<file path="src/rtl/vend_pkg.sv">
// Shared command/fault codes and dispense-controller state encoding.
package vend_pkg;

  typedef logic [1:0] vend_cmd_t;
  typedef logic [1:0] flt_code_t;

  localparam vend_cmd_t VEND_NONE     = 2'b00;
  localparam vend_cmd_t VEND_ITEM     = 2'b10;
  localparam vend_cmd_t VEND_ITEM_CHG = 2'b11;

  localparam flt_code_t FLT_NONE  = 2'b00;
  localparam flt_code_t FLT_MOTOR = 2'b01;
  localparam flt_code_t FLT_COIN  = 2'b10;

  typedef enum logic [2:0] {
    ST_IDLE       = 3'd0,
    ST_MOTOR      = 3'd1,
    ST_COIN_PULSE = 3'd2,
    ST_COIN_WAIT  = 3'd3,
    ST_DONE       = 3'd4,
    ST_FAULT      = 3'd5
  } state_e;

  // 01 is reserved and never counts as a command
  function automatic logic cmd_valid(vend_cmd_t c);
    return (c == VEND_ITEM) || (c == VEND_ITEM_CHG);
  endfunction

endpackage

</file>
<file path="src/rtl/vend_dispense_ctrl_if.sv">
// Vend-result input, actuator handshakes and status outputs of the dispense controller.
interface vend_dispense_ctrl_if;
  import vend_pkg::*;

  vend_cmd_t vend_cmd;
  logic      motor_done;
  logic      coin_sense;
  logic      fault_clr;
  logic      motor_en;
  logic      coin_out;
  logic      busy;
  logic      done;
  logic      fault;
  flt_code_t fault_code;
  logic      ovf;

  modport master (
    output vend_cmd, motor_done, coin_sense, fault_clr,
    input  motor_en, coin_out, busy, done, fault, fault_code, ovf
  );

  modport slave (
    input  vend_cmd, motor_done, coin_sense, fault_clr,
    output motor_en, coin_out, busy, done, fault, fault_code, ovf
  );
endinterface

</file>
<file path="src/rtl/vend_cycle_timer.sv">
// Restartable saturating cycle counter; expired is high on the LIMIT-th counted cycle.
module vend_cycle_timer #(
  parameter int unsigned LIMIT = 1000
) (
  input  logic clk,
  input  logic rst,
  input  logic clr,
  input  logic en,
  output logic expired
);

  localparam int unsigned CW = $clog2(LIMIT + 1);

  logic [CW-1:0] cnt;
  logic [CW-1:0] cnt_d;

  always_comb begin
    cnt_d = cnt;
    if (clr)                             cnt_d = '0;
    else if (en && (cnt != CW'(LIMIT)))  cnt_d = cnt + CW'(1);
  end

  // cnt holds the cycles already spent, so the flag marks the cycle that completes LIMIT
  always_ff @(posedge clk) begin
    if (rst) begin
      cnt     <= '0;
      expired <= 1'b0;
    end else begin
      cnt     <= cnt_d;
      expired <= (cnt_d == CW'(LIMIT - 1));
    end
  end

endmodule

</file>
<file path="src/rtl/vend_dispense_ctrl.sv">
// Drives item motor and change hopper from vend results, with one-deep command buffer and timeouts.
module vend_dispense_ctrl
  import vend_pkg::*;
#(
  parameter int unsigned TIMEOUT_CYC  = 1000,
  parameter int unsigned PULSE_CYC    = 4,
  parameter int unsigned CHANGE_COINS = 1
) (
  input logic                 clk,
  input logic                 rst,
  vend_dispense_ctrl_if.slave bus
);

  localparam int unsigned CW = $clog2(CHANGE_COINS + 1);
  localparam int unsigned PW = $clog2(PULSE_CYC + 1);

  state_e        state, state_d;
  logic          pend_v, pend_v_d, pend_chg, pend_chg_d;
  logic          chg, chg_d;
  logic [CW-1:0] rem, rem_d;
  logic [PW-1:0] pulse_cnt, pulse_cnt_d;
  flt_code_t     fault_code_q, fault_code_d;
  logic          ovf_q, ovf_d;
  logic          motor_en_q, coin_out_q, busy_q, done_q, fault_q;
  logic          cmd_v, tmr_clr, tmr_en, tmr_expired;

  vend_cycle_timer #(.LIMIT(TIMEOUT_CYC)) u_timer (
    .clk     (clk),
    .rst     (rst),
    .clr     (tmr_clr),
    .en      (tmr_en),
    .expired (tmr_expired)
  );

  always_ff @(posedge clk) begin
    if (rst) state <= ST_IDLE;
    else     state <= state_d;
  end

  always_comb begin
    state_d      = state;
    pend_v_d     = pend_v;
    pend_chg_d   = pend_chg;
    chg_d        = chg;
    rem_d        = rem;
    pulse_cnt_d  = '0;
    fault_code_d = fault_code_q;
    ovf_d        = ovf_q;
    cmd_v        = cmd_valid(bus.vend_cmd);

    case (state)
      ST_IDLE: begin
        if (pend_v) begin
          state_d    = ST_MOTOR;
          chg_d      = pend_chg;
          rem_d      = CW'(CHANGE_COINS);
          pend_v_d   = cmd_v;
          pend_chg_d = bus.vend_cmd[0];
        end else if (cmd_v) begin
          state_d = ST_MOTOR;
          chg_d   = bus.vend_cmd[0];
          rem_d   = CW'(CHANGE_COINS);
        end
      end
      ST_MOTOR: begin
        if (bus.motor_done) begin
          state_d = chg ? ST_COIN_PULSE : ST_DONE;
        end else if (tmr_expired) begin
          state_d      = ST_FAULT;
          fault_code_d = FLT_MOTOR;
        end
      end
      ST_COIN_PULSE: begin
        pulse_cnt_d = pulse_cnt + PW'(1);
        if (pulse_cnt == PW'(PULSE_CYC - 1)) begin
          state_d     = ST_COIN_WAIT;
          pulse_cnt_d = '0;
        end
      end
      ST_COIN_WAIT: begin
        if (bus.coin_sense) begin
          rem_d   = rem - CW'(1);
          state_d = (rem == CW'(1)) ? ST_DONE : ST_COIN_PULSE;
        end else if (tmr_expired) begin
          state_d      = ST_FAULT;
          fault_code_d = FLT_COIN;
        end
      end
      ST_DONE: begin
        if (pend_v) begin
          state_d  = ST_MOTOR;
          chg_d    = pend_chg;
          rem_d    = CW'(CHANGE_COINS);
          pend_v_d = 1'b0;
        end else begin
          state_d = ST_IDLE;
        end
      end
      ST_FAULT: begin
        if (bus.fault_clr) begin
          state_d      = ST_IDLE;
          fault_code_d = FLT_NONE;
        end
      end
      default: state_d = ST_IDLE;
    endcase

    // While executing, a new command fills the empty slot or is lost
    if (cmd_v && (state inside {ST_MOTOR, ST_COIN_PULSE, ST_COIN_WAIT, ST_DONE})) begin
      if (!pend_v) begin
        pend_v_d   = 1'b1;
        pend_chg_d = bus.vend_cmd[0];
      end else begin
        ovf_d = 1'b1;
      end
    end
    if (cmd_v && (state == ST_FAULT)) ovf_d = 1'b1;
    if (state_d == ST_FAULT)          pend_v_d = 1'b0;

    tmr_clr = (state_d != state);
    tmr_en  = (state == ST_MOTOR) || (state == ST_COIN_WAIT);
  end

  // Outputs are registered decodes of the next state so they align with it
  always_ff @(posedge clk) begin
    if (rst) begin
      pend_v       <= 1'b0;
      pend_chg     <= 1'b0;
      chg          <= 1'b0;
      rem          <= '0;
      pulse_cnt    <= '0;
      fault_code_q <= FLT_NONE;
      ovf_q        <= 1'b0;
      motor_en_q   <= 1'b0;
      coin_out_q   <= 1'b0;
      busy_q       <= 1'b0;
      done_q       <= 1'b0;
      fault_q      <= 1'b0;
    end else begin
      pend_v       <= pend_v_d;
      pend_chg     <= pend_chg_d;
      chg          <= chg_d;
      rem          <= rem_d;
      pulse_cnt    <= pulse_cnt_d;
      fault_code_q <= fault_code_d;
      ovf_q        <= ovf_d;
      motor_en_q   <= (state_d == ST_MOTOR);
      coin_out_q   <= (state_d == ST_COIN_PULSE);
      busy_q       <= (state_d != ST_IDLE);
      done_q       <= (state_d == ST_DONE);
      fault_q      <= (state_d == ST_FAULT);
    end
  end

  assign bus.motor_en   = motor_en_q;
  assign bus.coin_out   = coin_out_q;
  assign bus.busy       = busy_q;
  assign bus.done       = done_q;
  assign bus.fault      = fault_q;
  assign bus.fault_code = fault_code_q;
  assign bus.ovf        = ovf_q;

endmodule

</file>
<file path="src/flat_wrapper.sv">
// flat-port wrapper written by rule: the top's interface ports become plain ports
module vend_dispense_ctrl_flat import vend_pkg::*;
#(
  parameter int unsigned TIMEOUT_CYC  = 1000,
  parameter int unsigned PULSE_CYC    = 4,
  parameter int unsigned CHANGE_COINS = 1
)
  (clk, rst, bus_vend_cmd, bus_motor_done, bus_coin_sense, bus_fault_clr, bus_motor_en, bus_coin_out, bus_busy, bus_done, bus_fault, bus_fault_code, bus_ovf);
  vend_dispense_ctrl_if bus_i ();
  input logic clk;
  input logic rst;
  input wire logic [$bits(bus_i.vend_cmd)-1:0] bus_vend_cmd;
  input wire logic [$bits(bus_i.motor_done)-1:0] bus_motor_done;
  input wire logic [$bits(bus_i.coin_sense)-1:0] bus_coin_sense;
  input wire logic [$bits(bus_i.fault_clr)-1:0] bus_fault_clr;
  output wire logic [$bits(bus_i.motor_en)-1:0] bus_motor_en;
  output wire logic [$bits(bus_i.coin_out)-1:0] bus_coin_out;
  output wire logic [$bits(bus_i.busy)-1:0] bus_busy;
  output wire logic [$bits(bus_i.done)-1:0] bus_done;
  output wire logic [$bits(bus_i.fault)-1:0] bus_fault;
  output wire logic [$bits(bus_i.fault_code)-1:0] bus_fault_code;
  output wire logic [$bits(bus_i.ovf)-1:0] bus_ovf;
  assign bus_i.vend_cmd = bus_vend_cmd;
  assign bus_i.motor_done = bus_motor_done;
  assign bus_i.coin_sense = bus_coin_sense;
  assign bus_i.fault_clr = bus_fault_clr;
  assign bus_motor_en = bus_i.motor_en;
  assign bus_coin_out = bus_i.coin_out;
  assign bus_busy = bus_i.busy;
  assign bus_done = bus_i.done;
  assign bus_fault = bus_i.fault;
  assign bus_fault_code = bus_i.fault_code;
  assign bus_ovf = bus_i.ovf;
  vend_dispense_ctrl #(.TIMEOUT_CYC(TIMEOUT_CYC), .PULSE_CYC(PULSE_CYC), .CHANGE_COINS(CHANGE_COINS)) u_core (.clk(clk), .rst(rst), .bus(bus_i));
endmodule
</file>
<file path="config.mk">
export PLATFORM = ihp-sg13g2
export DESIGN_NAME = vend_dispense_ctrl_flat
export DESIGN_NICKNAME = d
export VERILOG_FILES = /design/src/rtl/vend_pkg.sv /design/src/rtl/vend_dispense_ctrl_if.sv /design/src/rtl/vend_cycle_timer.sv /design/src/rtl/vend_dispense_ctrl.sv /design/src/flat_wrapper.sv
export SDC_FILE = /design/constraint.sdc
export NUM_CORES = 1
export LEC_CHECK = 0
export CORE_UTILIZATION = 30
export DETAILED_ROUTE_END_ITERATION = 10
export DONT_BUFFER_PORTS = 1
export SETUP_SLACK_MARGIN = 0.05
export SYNTH_ARGS = -nofsm -noshare
export SYNTH_HDL_FRONTEND = slang
export SYNTH_HIERARCHICAL = 1
export SYNTH_SLANG_ARGS = --single-unit
</file>
<file path="constraint.sdc">
create_clock -name clk -period 1.4 [get_ports clk]
set_clock_uncertainty 0.15 [all_clocks]
set_input_delay 0.21 -clock clk [delete_from_list [all_inputs] [get_ports clk]]
set_output_delay 0.21 -clock clk [all_outputs]
set_load 0.01 [all_outputs]
</file>
; Word level (Yosys, flattened, before mapping)
; Cells that the tools add are included.
; W data, S select, Z words.
[totals]
register_bits = 29
input_bits = 7
output_inout_bits = 8
wordCells = 99
[op_classes]
addsub = 3
eq_ne = 23
muxes = 38
n_bitwise = 1
reduce_logical = 19
[ops]
columns = op, n
row1 = $mux W3, 9
row2 = $mux W10, 2
row3 = $pmux W3 S6, 1
row4 = $mux W1, 17
row5 = $eq A3 B2 Y1 const B, 4
row6 = $eq A3 B3 Y1 const B, 4
row7 = $ne A2 B2 Y1 const B, 6
row8 = $add A10 B1 Y10 const B, 1
row9 = $eq A10 B10 Y1 const B, 1
row10 = $mux W2, 5
row11 = $ne A10 B10 Y1 const B, 1
row12 = $reduce_bool A3 Y1, 3
row13 = $eq A3 B1 Y1 const B, 2
row14 = $pmux W2 S3, 1
row15 = $reduce_and A6 Y1, 1
row16 = $reduce_bool A2 Y1, 3
row17 = $eq A2 B2 Y1 const B, 2
row18 = $pmux W1 S2, 2
row19 = $reduce_and A4 Y1, 1
row20 = $reduce_bool A4 Y1, 1
row21 = $add A3 B1 Y3 const B, 1
row22 = $logic_and A1 B1 Y1, 3
row23 = $logic_not A3 Y1, 1
row24 = $ne A3 B1 Y1 const B, 1
row25 = 10 further kinds, 11

; Logic depth before layout (Yosys ltp)
[depth]
ltp_word = 8
depth_mapped = 10

; Modules after synthesis
; Netlist, hierarchy kept.
[modules_own_cells]
columns = mod, n_inst, cells_each, area_per_inst_um2
row1 = vend_dispense_ctrl, 1, 126, 1930.4
row2 = vend_cycle_timer, 1, 68, 1097.7

; Worst setup path before layout
; No wires, ideal clock.
[synth_path]
path_type = reg-to-reg
from = reg u_core.state[2]
to = reg u_core.u_timer.expired
setup_time_ns = 0.135
t_arrival_ns = 1.124
required_ns = 1.115
slack_ns = -0.009
stages_incl_launch_ff = 10
period_less_slack_ns = 1.409
cell_sequence = dfrbpq_1 > buf_8 > mux2_1 > or2_1 > a21oi_1 > o21ai_1 > a21o_1 > or2_1 > mux2_1 > nor4_2
[synth_between]
elab_chain_cells = 6
[synth_lines]
columns = element, line
row1 = "start, declared", vend_dispense_ctrl.sv:17  ; state_e state, state_d;
row2 = "start signal, assigned", vend_dispense_ctrl.sv:37  ; else state <= state_d;
row3 = $mux W3 (on tied branches), "vend_dispense_ctrl.sv:68, vend_dispense_ctrl.sv:84, vend_dispense_ctrl.sv:59"
row4 = $mux W3 (on tied branches), "vend_dispense_ctrl.sv:81, vend_dispense_ctrl.sv:53, vend_dispense_ctrl.sv:66"
row5 = $pmux W3 S6, vend_dispense_ctrl.sv:51  ; case (state)
row6 = $ne A3 B3 Y1 *, vend_dispense_ctrl.sv:120  ; tmr_clr = (state_d != state);
row7 = named net u_core.tmr_clr, vend_dispense_ctrl.sv:25  ; logic cmd_v, tmr_clr, tmr_en, tmr_expired;
row8 = $mux W10 *, vend_cycle_timer.sv:19  ; if (clr) cnt_d = '0;
row9 = $eq A10 B10 Y1 *, vend_cycle_timer.sv:30  ; expired <= (cnt_d == CW'(LIMIT - 1));
row10 = "end signal, assigned", vend_cycle_timer.sv:30
row11 = "end, declared", vend_cycle_timer.sv:9  ; output logic expired
; The timed path passes the listed nets; every way through them passes the cells marked *.
; A chain may end at the register's enable or synchronous reset.

; Final worst setup path
; Ends and elaborated chain as after synthesis.

==> results_dict.tcl <==
set metrics [dict create \
    min_period_over_period_pct 102 \
    ys.warnings.count 5 \
    cts_inserted_buffers 9 \
    synth_top_cells_by_count "29 x dfrbpq_1, 25 x nor2_1, 16 x a21oi_1" \
    fmax_ghz 0.698 \
    yosys.area.top_type "dfrbpq_1" \
    routedWlPerCell_um 19.3 \
    critPathArrivalTime_ns 1.37 \
    nets 272 \
    layout-drive-gt1-share_pct 14.3 \
    reg2reg_to "u_core/u_timer/expired" \
    metal4WireLength_um 74 \
    slew-limit-headroom_pct 93.4 \
    grt_setup_unrepaired "yes" \
    drt_pre_antenna_iters 4 \
    worstPathBufferInverterCount 1 \
    area_enclosed_by_the_die_boundary_sq_um 18400 \
    hold_path_start "bus_vend_cmd[1]" \
    coreArea_sq_um 9810 \
    via_count 1515 \
    timing.hold.worst_path_depth 4 \
    setup.reg_to_reg.worst_slack_ns -0.03 \
    final_max_slew_viol_count 0 \
    timing.max_cap.violations 0 \
    dpl_cell_area_sq_um 3380 \
    cp.depth 9 \
    dp_hpwl_um 3800 \
    cts_tree "done" \
    cts-htree-levels 3 \
    fp.dieW_um 135 \
    maximum_resistive_drop_on_vdd_v 0.00308 \
    leakagePower_nw 396 \
    gr-total-overflow 0 \
    gate_count_post_synth 194 \
    outcome "complete, but fails checks" \
    wl_metal2_um 2860 \
    place.port_buffers 0 \
    powerDensity_nw_per_um2 509 \
    critical_path.startpoint_type "flip-flop" \
    synth-seq-cells 29 \
    gp_congestion 0.439 \
    floorplan.rows 26 \
    clk_pin_slew_ns 0.04 \
    synth_cell_type_count 33 \
    main_flop_type_after_synthesis "dfrbpq_1" \
    cts.sink_count 29 \
    worst_r2r_startpoint "u_core/state[2]" \
    clk_latency_ns 0.22 \
    tap-cell-count 0 \
    synthMostInstantiatedCell "dfrbpq_1" \
    post_synth_top_area_share_pct 46.9 \
    min-delay-path-class "in -> reg" \
    hold-path-endpoint "u_core/bus.ovf" \
    timing.final.hold_violations 0 \
    drt-initial-drc-count 83 \
    critical_path.cell_chain "buf_8, nor2b_2, a22oi_1, nand2b_1, nand3_1, a21o_2, or2_1, mux2_1, nor4_2" \
    final_period_minus_worst_setup_slack_ns 1.43 \
    drv_fanout 0 \
    grt.total_usage_pct 4.11 \
    post_syn_area_sq_um 3030 \
    worst_reg2reg_path_length_in_cells 9 \
    synth_area_per_cell_sq_um 15.6 \
    antenna-diode-count 0 \
    pin_count 15 \
    path_delay_family "simple AND/OR/NAND/NOR gates" \
    cp_data_required_time_ns 1.33 \
    drcViolationCount 0 \
    path_max_fanout 7 \
    synth.yosys.seq_area_share_pct 46.9 \
    antenna_found_initial 0 \
    dp_worst_setup_slack_ns -0.0888 \
    timing_worst_slew_pin_value_ns 0.166 \
    endpoint_kind "flip-flop" \
    placed_cells 246 \
    stdcell_area_sq_um 3690 \
    setup_viol 3 \
    failed_checks "setup timing" \
    pin_count_of_the_biggest_net_entering_global_routing 19 \
    wirelength_um 5130 \
    fillers 624 \
    critical_path_class "reg -> reg" \
    worst_path_max_delay_cell "dfrbpq_2" \
    slowest_delay_ns 0.20 \
    die_y_um 135 \
    routed-wl-metal3_um 2190 \
    cts_root_buf "buf_4" \
    netlist_top_cells_area "dfrbpq_1 47%, nor2_1 6.0%, a21oi_1 4.8%, mux2_1 3.0%, nand2b_1 3.0%" \
    areaGrowthSynthToFinish_pct 21.9 \
    grt_first_pass_wirelength_um 8370 \
    start_util_pct 30.9 \
    largest_buffer_count_on_any_clock_path 2 \
    drtAntennaViolNets 0 \
    avgViaCountPerCell 5.70 \
    finish.utilization_pct 37.6 \
    final_cells 266 \
    number_of_global_route_vias_before_repair 1475 \
    finalWorstSetupSlack_ns -0.0337 \
]
==> worst max path at each step <==
stage,to,from,slack (ns)
final,u_core/u_timer/expired,u_core/state[2],-0.03
after global routing,u_core/u_timer/expired,u_core/state[2],-0.14
after CTS,u_core/u_timer/expired,u_core/state[1],-0.03
after detailed placement,u_core/u_timer/expired,u_core/state[2],-0.09
after global placement,u_core/u_timer/expired,u_core/state[2],-0.03
after floorplan,u_core/u_timer/expired,u_core/state[2],-0.002
==> worst min-delay path: stages <==
cell     delay, ns
inv_1         0.02
a21oi_1       0.03
a21oi_1       0.06
nor2_1        0.03
==> per-layer routing <==
metal	up-vias	track usage, %	share of wire (%)
Metal5	-	0	0
Metal1	801	-	-
Metal2	686	10.5	56
Metal3	28	6.45	43
Metal4	0	0	1.4
==> area by class of cell <==
type	instances	area, sq um	share of cell area (%)
Inverter	9	50.8	1.38
Timing Repair Buffer	41	336	9.10
Multi-Input combinational cell	146	1520	41.2
Sequential cell	29	1420	38.6
Clock buffer	9	131	3.54
Clock inverter	3	16.3	0.442
Tie cell	29	210	5.70
==> report_power, final <==
part | internal [mW] | switching (mW)
Sequential | 1.17 | 0.0213
Clock | 0.241 | 0.199
Combinational | 0.107 | 0.138
Total | 1.52 | 0.358
==> sequential cells by signal (all words and copies together), names as in the netlist <==
name and count:
u_core/bus.ovf 1, u_core/bus.coin_out 1, u_core/bus.motor_en 1, u_core/bus.fault 1, u_core/chg 1, u_core/bus.fault_code 2, u_core/u_timer/expired 1, u_core/pend_chg 1
u_core/state 3, u_core/u_timer/cnt 10, u_core/pulse_cnt 3, u_core/pend_v 1, u_core/rem 1, u_core/bus.busy 1, u_core/bus.done 1
==> cells in the final DEF, fill, tap and decap left out, types with 6 or more instances in the layout <==
cell type | synthesis | final
o21ai_1 | 6 | 6
nand2_1 | 12 | 11
inv_1 | 8 | 11
nand2b_1 | 10 | 10
nor3_1 | 9 | 8
buf_1 | 4 | 36
nor2_1 | 25 | 15
a21oi_1 | 16 | 15
and2_1 | 9 | 9
dfrbpq_1 | 29 | 27
nor4_1 | 8 | 7
nor2b_1 | 8 | 7
nor2_2 | 0 | 10
buf_4 | 2 | 9
nand3_1 | 8 | 8
tiehi | 2 | 29
==> timing repair <==
| action | 4_1_cts | 5_1_grt |
|---|---|---|
| setup buffers | 8 | 1 |
| hold buffers | 2 | 0 |
| endpoints found under the hold margin | 19 | 0 |
| endpoints found under the setup margin | 11 | 15 |
| resized for setup | 9 | 10 |
| pin swaps | 8 | 14 |
==> cell families (layout without fill, tap and decap cells) <==
kind of cell / Yosys count / count (layout) / share of synthesized area [%]
and+or+nand+nor: 104 / 104 / 31.6
AOI/OAI and AO/OA: 29 / 29 / 9.46
DFF: 29 / 29 / 46.9
buffers and inverters: 17 / 62 / 4.67
xor gates and xnor gates: 8 / 8 / 3.83
muxes: 5 / 5 / 3.00
other: 2 / 29 / 0.479
==> metrics by stage <==
| step | hold slack [ns] | TNS [ns] | power [mW] |
|---|---|---|---|
| after global placement | 0.123 | -0.0332 | 1.41 |
| after floorplan | 0.113 | -0.00234 | 1.37 |
| after global routing | 0.0112 | -1.06 | 1.97 |
| after detailed placement | 0.128 | -0.164 | 1.42 |
| final | 0.0283 | -0.0472 | 1.88 |
| after CTS | 0.0187 | -0.0583 | 1.88 |
No activity file was read; power rests on OpenSTA's default activity.
